--- src/rtl/fir_output_stage.sv ---
// Output stage for the FIR DSP chain: it rounds the 48-bit accumulator, shifts it
// arithmetically and saturates it to OUT_BITS, then buffers samples in an FWFT FIFO.
module fir_output_stage #(
  parameter int    OUT_BITS   = 16,
  parameter int    FRAC_SHIFT = 14,
  parameter string ROUND_MODE = "HALF_UP",
  parameter int    FIFO_DEPTH = 4
) (
  input  logic                clk_i,
  input  logic                rst_i,
  input  logic [47:0]         p_i,
  input  logic                p_valid_i,
  input  logic                clr_i,
  output logic [OUT_BITS-1:0] m_tdata_o,
  output logic                m_tvalid_o,
  input  logic                m_tready_i,
  output logic                sat_o,
  output logic [15:0]         sat_count_o,
  output logic [15:0]         drop_count_o
);

  localparam int STAGES = 2;
  localparam int AW     = $clog2(FIFO_DEPTH);
  localparam int RC_SH  = (FRAC_SHIFT > 0) ? FRAC_SHIFT - 1 : 0;
  localparam logic signed [48:0] RC =
    (ROUND_MODE == "HALF_UP" && FRAC_SHIFT > 0) ? (49'sd1 <<< RC_SH) : 49'sd0;
  localparam logic signed [48:0] MAX_V = (49'sd1 <<< (OUT_BITS - 1)) - 49'sd1;
  localparam logic signed [48:0] MIN_V = -(49'sd1 <<< (OUT_BITS - 1));

  typedef struct packed {
    logic                sat;
    logic [OUT_BITS-1:0] data;
  } samp_t;

  logic [STAGES:1]    vld_pipe;
  logic signed [48:0] r_q;
  logic signed [48:0] shifted;
  samp_t              s2_d, s2_q;

  always_comb begin
    shifted   = r_q >>> FRAC_SHIFT;
    s2_d.sat  = 1'b0;
    s2_d.data = shifted[OUT_BITS-1:0];
    if (shifted > MAX_V) begin
      s2_d.sat  = 1'b1;
      s2_d.data = MAX_V[OUT_BITS-1:0];
    end else if (shifted < MIN_V) begin
      s2_d.sat  = 1'b1;
      s2_d.data = MIN_V[OUT_BITS-1:0];
    end
  end

  // The 49-bit sum leaves headroom for the rounding constant, so it cannot wrap.
  always_ff @(posedge clk_i) begin
    if (rst_i) begin
      vld_pipe <= '0;
      r_q      <= '0;
      s2_q     <= '0;
    end else begin
      vld_pipe <= {vld_pipe[STAGES-1:1], p_valid_i};
      r_q      <= $signed({p_i[47], p_i}) + RC;
      s2_q     <= s2_d;
    end
  end

  // The extra pointer MSB distinguishes a full FIFO from an empty one.
  logic [OUT_BITS-1:0] mem [FIFO_DEPTH];
  logic [AW:0]         wr_ptr, rd_ptr;
  logic                full, rd_en, wr_en, drop_ev, sat_ev;

  assign full       = (wr_ptr[AW] != rd_ptr[AW]) && (wr_ptr[AW-1:0] == rd_ptr[AW-1:0]);
  assign m_tvalid_o = (wr_ptr != rd_ptr);
  assign m_tdata_o  = mem[rd_ptr[AW-1:0]];
  assign rd_en      = m_tvalid_o && m_tready_i;
  assign wr_en      = vld_pipe[STAGES] && (!full || rd_en);
  assign drop_ev    = vld_pipe[STAGES] && full && !rd_en;
  assign sat_ev     = vld_pipe[STAGES] && s2_q.sat;

  always_ff @(posedge clk_i) begin
    if (rst_i) begin
      wr_ptr <= '0;
      rd_ptr <= '0;
      for (int i = 0; i < FIFO_DEPTH; i++) mem[i] <= '0;
    end else begin
      if (wr_en) begin
        mem[wr_ptr[AW-1:0]] <= s2_q.data;
        wr_ptr              <= wr_ptr + 1'b1;
      end
      if (rd_en) rd_ptr <= rd_ptr + 1'b1;
    end
  end

  // A clear in the same cycle as an event wins, and the event is lost.
  always_ff @(posedge clk_i) begin
    if (rst_i || clr_i) begin
      sat_o        <= 1'b0;
      sat_count_o  <= '0;
      drop_count_o <= '0;
    end else begin
      if (sat_ev) begin
        sat_o <= 1'b1;
        if (sat_count_o != 16'hFFFF) sat_count_o <= sat_count_o + 16'd1;
      end
      if (drop_ev && drop_count_o != 16'hFFFF) drop_count_o <= drop_count_o + 16'd1;
    end
  end

endmodule

--- config.mk ---
export PLATFORM = asap7
export DESIGN_NAME = fir_output_stage
export DESIGN_NICKNAME = d
export VERILOG_FILES = /design/src/rtl/fir_output_stage.sv
export SDC_FILE = /design/constraint.sdc
export NUM_CORES = 1
export LEC_CHECK = 0
export ABC_AREA = 0
export BUFFER_PORTS_ARGS = -buffer_cell BUFx4_ASAP7_75t_R
export CORE_AREA = 1 1 15.4 15.6
export CORNER = WC
export DETAILED_ROUTE_END_ITERATION = 8
export DIE_AREA = 0 0 16.4 16.6
export PLACE_DENSITY_LB_ADDON = 0.25
export SYNTH_ARGS = -nofsm -noshare
export SYNTH_HDL_FRONTEND = slang
export SYNTH_SLANG_ARGS = --single-unit
--- constraint.sdc ---
# times in ps, capacitances in fF
create_clock -name clk_i -period 470 [get_ports clk_i]
set_clock_uncertainty 20 [all_clocks]
set_input_delay 141 -clock clk_i [delete_from_list [all_inputs] [get_ports clk_i]]
set_output_delay 141 -clock clk_i [all_outputs]
set_load 0.5 [all_outputs]
Yosys cells after proc, flatten, opt, wreduce, memory -nomap -nowiden
Memory sizes are Yosys's and may differ from the RTL's. A register that Yosys moved wholly into a read port is not among the register bits.
Index checks and enable logic that the tools add are counted.

word-level totals
  memories kept = 1
  bits of input ports = 53
  logic and storage cells = 49
  memory bits (writable) = 64
  register bits = 107
  output and inout port bits = 50

cells by class
  reduce and logical (&&, ||, !) cells = 14
  equality and inequality tests = 5
  add/subtract/negate cells = 5
  mux-type cells = 12
  $lt $le $gt $ge = 2

memory list
  memory  depth  bits a word  rd ports  clocked after memory_dff  wr ports  line  RTL
  mem     4      16           1         1                         4         67    logic [OUT_BITS-1:0] mem [FIFO_DEPTH];

operators by type and width
  operator                                                                 count
  48-bit by 15-bit adder with 49-bit output (second input constant)        1
  35-bit by 16-bit > comparator with 1-bit output (second input constant)  1
  35-bit by 16-bit < comparator with 1-bit output (second input constant)  1
  17-bit 2-to-1 mux                                                        2
  16-bit by 1-bit adder with 16-bit output (second input constant)         2
  16-bit inequality test (second input constant)                           2
  16-bit 2-to-1 mux                                                        1
  16-bit OR reduction                                                      1
  1-bit logical AND                                                        7
  3-bit by 1-bit adder with 3-bit output (second input constant)           2
  1-bit 2-to-1 mux                                                         6
  2-bit 2-to-1 mux                                                         3
  3-bit inequality test                                                    1
  2-bit == test                                                            1
  1-bit logical NOT                                                        2
  1-bit logical OR                                                         2
  2-bit AND reduction                                                      1
  2-bit OR reduction                                                       1
  1-bit inequality test                                                    1

Logic depth before layout (Yosys ltp)
Gate-level depths: netlist of run 1.

  depth after elaboration = 10
  depth in mapped cells = 8

Worst setup path before layout of run 1
OpenSTA, ideal clock, no wires.

  path type = reg2reg
  from = reg drop_count_o[0]
  to = reg drop_count_o[9]
  data required time = 421.8 ps
  path slack = -41.6 ps
  library setup time = 28.2 ps
  buffers on the path = 2
  period minus slack after synthesis = 511.6 ps
  stages on the path, launching flop included = 8
  arrival time = 463.3 ps
  path through = DFFHQNx1 BUFx6f OR4x1 OR5x2 OAI21x1 BUFx6f OA21x2 OA21x2

on the way
  word-level cells in the longest chain between the ends = 2

RTL lines
  element                                                                           line  RTL
  from (decl)                                                                       19    output logic [15:0] drop_count_o
  from (signal assigned)                                                            104   if (drop_ev && drop_count_o != 16'hFFFF) drop_count_o <= drop_count_o + 16'd1;
  branches (longest 2 deep; another with 16-bit by 1-bit adder with 16-bit output)  n/a

Parallel ways; which one is timed is not known.
A chain may end at the register's enable or synchronous reset.

==> PnR_summary.wiki, run 1 <==
{| class="wikitable"
! Metric !! Value
|-
| Status || finished with violations
|-
| Failing checks || negative setup slack
|-
| Clock network latency to the later pin of the worst-skew pair || 123 ps
|-
| Post-Syn Area per Cell || 0.137 um^2
|-
| First-pass GRT wire length || 3250 um
|-
| Warnings from Yosys || 1
|-
| Post-placement cell area || 123 um^2
|-
| Seq/Total Area, Yosys || 0.432
|-
| Per-cell routed wire length || 1.87 um
|-
| Maximum fanout count along the critical path || 11
|-
| Cell row count || 53
|-
| DRC marker count from the first detailed-route iteration || 198
|-
| Final setup viols || 17
|-
| Commonest cells after routing, fill and taps aside || DFFHQNx1 (158), BUFx2 (79), BUFx4 (76)
|-
| Crit Path Category || register to output port
|-
| Synthesized netlist net count || 838
|-
| Cts bufs inserted || 17
|-
| Number of maximum-capacitance constraint violations || 0
|-
| I/O pin count || 103
|-
| HPWL Detailed || 1460 um
|-
| Vias in the first global route || 7173
|-
| First drt pass iteration count || 3
|-
| TritonCTS Sinks || 159
|-
| Highest attainable clock frequency || 1660 MHz
|-
| Hold worst-path end || r_q[48]
|-
| Endpoint of the most critical register-to-register path || sat_count_o[10]
|-
| Primary FF master, synth || DFFHQNx1
|-
| TritonCTS clock tree || done
|-
| Final worst slack || -133 ps
|-
| Cell area after technology mapping || 107 um^2
|-
| Leakage component of the power || 1.92 uW
|-
| # DRC || 0
|-
| Worst reg2reg path depth || 7
|-
| Net count, final || 1000
|-
| CP Data Required Time || 309 ps
|-
| Number of antenna-violating nets in the routed design || 0
|-
| Depth of the worst hold-timing path || 2
|-
| Share of the cycle needed by the critical path after routing || 1.28
|-
| Total gr overflow || 0
|-
| Clock transition time at the flip-flop clock pins of the worst setup and hold paths || 22 ps
|-
| Relative max-transition margin || 0.362
|-
| Placeable Area || 206 um^2
|-
| Via count normalized by instance count || 6.94
|-
| Final Non-Filler Cells || 1066
|-
| Final non-filler cell area || 131 um^2
|-
| Overall global routing resource usage || 0.0898
|-
| Maximum vdd ir drop || 2720 uV
|-
| Number of port buffers || 89
|-
| Critical Path AT || 442 ps
|-
| Die Width || 16.4 um
|-
| Worst setup slack before clock tree synthesis || -22.6 ps
|-
| Placed Cells || 1012
|-
| Number of antenna diodes || 0
|-
| Final wirelength || 1990 um
|-
| Worst setup EP type || output port
|-
| Share of layout cells above drive strength 1 || 0.420
|-
| Max-slew violation count || 0
|-
| Number of H-tree branching levels || 4
|-
| Unique cell type count in the Yosys netlist || 32
|-
| Unrepaired setup endpoints after global routing || true
|-
| Total number of vias || 7396
|-
| Power density over the cells || 5270 nW/um^2
|-
| HP Class || input pin to register
|-
| Final design utilization || 0.639
|-
| Initial Util || 0.522
|-
| Period minus WS final || 603 ps
|-
| Worst R2R Setup Slack || 10 ps
|-
| Cell at the root of the clock tree || BUFx4
|-
| Hold violation count in the final report || 0
|-
| Routability Congestion || 0.554
|-
| Layout area overhead || 22.5%
|-
| Most frequent standard cell in the layout excluding fill and tap cells || DFFHQNx1
|-
| Slew at the pin closest to its max-slew limit || 204 ps
|-
| Pin count of the biggest net entering global routing || 51
|-
| Die height || 16.6 um
|-
| Worst Hold Launch || p_i[47]
|-
| Worst flop-to-flop path startpoint || sat_count_o[4]
|-
| Proportion of synthesized flip-flops having asynchronous set or reset || 0
|-
| Die area || 272 um^2
|-
| Number of instances in the synthesized netlist || 785
|-
| Fin Setup TNS || -2038 ps
|-
| Number of buffers on the longest clock path || 2
|-
| Startpoint type of the worst setup path || register
|-
| Synthesis-stage register bit count || 159
|}
==> metal layers <==
layer,vias up,global-route usage,wire length (um)
M7,-,0,0
M5,0,0.0220,37
M1,3030,-,-
M6,0,0,0
M2,3957,0.192,718
M4,60,0.0272,164
M3,349,0.193,1070
==> synth_stat cells, types with 26 or more instances <==
master    instances  area, um^2
OA211x2          28        3.27
AOI21x1          57        6.65
XOR2x2           28        4.49
OAI21x1          36        4.20
OR3x1            38        3.32
INVx1            76        3.32
AND3x1           26        2.27
OA21x2           36        3.67
AO21x1           38        3.32
AND2x2           37        3.24
DFFHQNx1        159        46.4
NAND2x1          26        2.27
NOR2x1           34        2.97
BUFx2            48        3.50
==> power by group <==
group          switching, uW  total [uW]  internal, uW
Clock                    113         298           184
Combinational           28.4        61.3          31.5
Sequential              8.01         333           325
Total                    150         692           540
==> timing repair <==
action,4_1_cts,5_1_grt
setup endpoints to repair,19,45
setup buffers,7,13
gates resized for setup,23,14
hold buffers,0,0
pin swaps,8,5
gates cloned,1,1
==> worst max path at each step <==
stage	startpoint	end	slack, ps	cells after the start
finish	register	m_tdata_o[12]	-133	5
global route	register	m_tdata_o[0]	-147	5
CTS	register	m_tdata_o[12]	-135	5
detailed placement	p_i[26]	r_q[43]	-23	6
floorplan	drop_count_o[0]	drop_count_o[9]	-38	7
global placement	p_i[26]	r_q[43]	-18	6
==> cells by family after synthesis <==
logic type,count (synthesis),synth area share
AOI/OAI and AO/OA,214,0.224
buffers and inverters,133,0.0723
xor gates and xnor gates,44,0.0658
and+or+nand+nor,235,0.206
DFF,159,0.432
==> through the flow <==
| stage | hold slack (ps) | power, uW |
|---|---|---|
| 6_report | 37.4 | 692 |
| 5_1_grt | 29.8 | 709 |
| 4_1_cts | 33.4 | 694 |
| 3_5_place_dp | 52.0 | 402 |
| 3_3_place_gp | 51.3 | 401 |
| 2_1_floorplan | 50.0 | 380 |
==> state kept, by name, summed over array words and instances (netlist names), named ones only <==
name          cells
r_q              35
sat_count_o      16
rd_ptr            3
wr_ptr            3
vld_pipe          2
drop_count_o     16
s2_q             17
mem              64
sat_o             1
==> layout make-up <==
cell class              instances  area (um^2)
clock buffers                  28         5.32
fillers                      1014         74.1
flip-flops and latches        159         46.4
multi-input cells             493         53.7
repair buffers                200         19.1
well taps                     106         3.09
inverters                      76         3.38
clock inverters                 4        0.365
==> worst max-delay path, cell delays in order (launching register included) <==
cell and delay (ps):
DFFHQNx3 118, BUFx4f 56, NAND2x1 16, OA211x2 53, AO21x1 35, BUFx4 39
(Power assumes the default switching activity.)
==> inputs of run 2 (changes only) <==
Settings changed: CORE_AREA 1 1 15.4 15.6 to 1 1 15.1 15.3, DIE_AREA 0 0 16.4 16.6 to 0 0 16.1 16.3.
Clock period 470 ps to 560 ps, I/O delays scaled along.
==> run 2 against run 1 <==
The run still ends with negative setup slack unresolved. Routed wire length decreased by 3.0%. Critical endpoint is now m_tdata_o[13]. Critical path depth unchanged. Sequential cell count unchanged. Die area decreased by 3.6%. Worst setup slack improved by 68 ps. Via count decreased by 3.6%. Utilization decreased by 0.20 points. First-iteration DRC count decreased by 18%. Register-to-register slack improved by 37 ps. Highest routed layer unchanged. Combinational power decreased by 22%.
==> PnR_summary.wiki, run 2 (synthesis gave the netlist of run 1 again) <==
{| class="wikitable"
! Metric !! Value
|-
| Power after layout || 574 uW
|-
| Final design utilization || 0.637
|-
| Worst reg2reg path depth || 6
|-
| Placed Cells || 949
|-
| Layout area overhead || 17.1%
|-
| Crit-path most repeated cell || BUFx12f
|-
| Cell-by-cell trace of the critical path || BUFx12f, BUFx12f, OA211x2, AO21x1, BUFx4f
|-
| Hold worst-path end || vld_pipe[2]
|-
| Overall global routing resource usage || 0.0918
|-
| Worst flop-to-flop path startpoint || drop_count_o[1]
|-
| Worst path slowest cell || DFFHQNx3
|-
| Cell row count || 52
|-
| First-pass GRT wire length || 3190 um
|-
| Die height || 16.3 um
|-
| HPWL Detailed || 1370 um
|-
| Share of the cycle needed by the critical path after routing || 1.12
|-
| Number of port buffers || 89
|-
| TritonCTS Sinks || 159
|-
| Pin count of the biggest net entering global routing || 53
|-
| Maximum fanout count along the critical path || 9
|-
| Number of buffers on the longest clock path || 2
|-
| Post-placement cell area || 118 um^2
|-
| TritonCTS clock tree || done
|-
| Longest individual stage delay on the worst path || 113 ps
|-
| Power density over the cells || 4570 nW/um^2
|-
| Routability Congestion || 0.549
|-
| GRT Max-Usage Layer || M2
|-
| CP Data Required Time || 372 ps
|-
| Number of flip-flops in the largest register || 64
|-
| Failing checks || negative setup slack
|-
| Total number of vias || 7129
|-
| Hold violation count in the final report || 0
|-
| Depth of the worst hold-timing path || 1
|-
| M3 Usage GRT || 0.195
|-
| Placeable Area || 197 um^2
|-
| M4 track demand over resource || 0.0283
|-
| Net count, final || 930
|-
| HP Class || register to register
|-
| Clock transition time at the flip-flop clock pins of the worst setup and hold paths || 24 ps
|-
| Total gr overflow || 0
|-
| Cell at the root of the clock tree || BUFx4
|-
| Worst Hold Launch || vld_pipe[1]
|-
| Via count normalized by instance count || 7.17
|-
| Number of H-tree branching levels || 4
|-
| Commonest cells after routing, fill and taps aside || DFFHQNx1 (158), INVx1 (75), BUFx4 (74)
|-
| Unrepaired setup endpoints after global routing || true
|-
| Highest attainable clock frequency || 1600 MHz
|-
| Period minus WS final || 625 ps
|-
| Initial Util || 0.544
|-
| Most frequent standard cell in the layout excluding fill and tap cells || DFFHQNx1
|-
| Vias in the first global route || 6897
|-
| Fill count || 982
|-
| M2 GRT Util || 0.198
|-
| I/O pin count || 103
|-
| Die Width || 16.1 um
|-
| Final wirelength || 1930 um
|-
| Final setup viols || 16
|-
| Registers with the most flip-flops || mem x64, r_q x35, s2_q x17
|-
| Worst setup EP type || output port
|-
| Per-cell routed wire length || 1.94 um
|-
| Slew at the pin closest to its max-slew limit || 203 ps
|-
| Die area || 262 um^2
|-
| Share of layout cells above drive strength 1 || 0.363
|-
| Crit Path Category || register to output port
|-
| Status || finished with violations
|-
| Cts-stage hold buffer count || 0
|-
| Leakage component of the power || 1.80 uW
|-
| Cts bufs inserted || 17
|-
| Number of antenna-violating nets in the routed design || 0
|-
| Final worst slack || -64.6 ps
|-
| First drt pass iteration count || 4
|-
| Maximum vdd ir drop || 2150 uV
|-
| Final non-filler cell area || 126 um^2
|-
| Worst R2R Setup Slack || 47 ps
|-
| DRC marker count from the first detailed-route iteration || 162
|-
| Endpoint of the most critical register-to-register path || drop_count_o[4]
|-
| Clock network latency to the later pin of the worst-skew pair || 124 ps
|-
| Worst hold margin || 45.6 ps
|-
| Startpoint type of the worst setup path || register
|-
| Largest Register || mem
|-
| Final Non-Filler Cells || 994
|-
| Critical Path AT || 437 ps
|-
| Number of antenna diodes || 0
|-
| Max-slew violation count || 0
|-
| Relative max-transition margin || 0.365
|-
| # DRC || 0
|-
| Number of maximum-capacitance constraint violations || 0
|}
run 2: worst max path at each step:
stage | from | to | slack [ps] | cells after the start
floorplan | p_i[26] | r_q[43] | 25 | 6
global placement | p_i[16] | r_q[24] | 15 | 7
detailed placement | p_i[16] | r_q[24] | 11 | 7
CTS | register | m_tdata_o[2] | -67 | 5
global route | register | m_tdata_o[7] | -78 | 5
finish | register | m_tdata_o[13] | -65 | 5
run 2: through the flow:
step | TNS (ps) | setup slack (ps)
6_report | -938 | -64.6
4_1_cts | -936 | -66.7
2_1_floorplan | 0 | 25.2
3_5_place_dp | 0 | 10.9
5_1_grt | -1185 | -77.8
3_3_place_gp | 0 | 14.6
run 2: critical path: cells and delay by family, from the launching register on:
kind                   cells  cell delay (ps)
flip-flops                 1              113
AO/OA/AOI/OAI              2               90
buffers and inverters      3              105
run 2: cell type report:
type                            instances  area, um^2  area share
Timing Repair Buffer                  130        13.9       0.111
Clock inverter                         10        1.27      0.0101
Inverter                               76        3.34      0.0266
Clock buffer                           22        4.49      0.0357
Tap cell                              104        3.03      0.0241
Multi-Input combinational cell        493        53.2       0.423
Sequential cell                       159        46.4       0.369
run 2: repair_timing:
item | in CTS | in global routing
gates resized for setup | 33 | 4
gates cloned | 5 | 0
pin swaps | 2 | 3
setup endpoints to repair | 17 | 17
setup buffers | 8 | 0
run 2: where the power goes:
part           total [uW]  internal, uW  switching [uW]  leakage (uW)
logic                47.9          23.7            22.9          1.27
clock network         247           141             106         0.113
registers             279           272            6.67         0.421
total                 574           437             135          1.80
run 2: layer usage:
| layer | wire length (um) | up-vias | part of all wire |
|---|---|---|---|
| M7 | 0 | - | 0 |
| M6 | 0 | 0 | 0 |
| M5 | 56 | 0 | 0.029 |
| M4 | 166 | 66 | 0.086 |
| M3 | 994 | 383 | 0.51 |
| M2 | 713 | 3790 | 0.37 |
| M1 | - | 2890 | - |
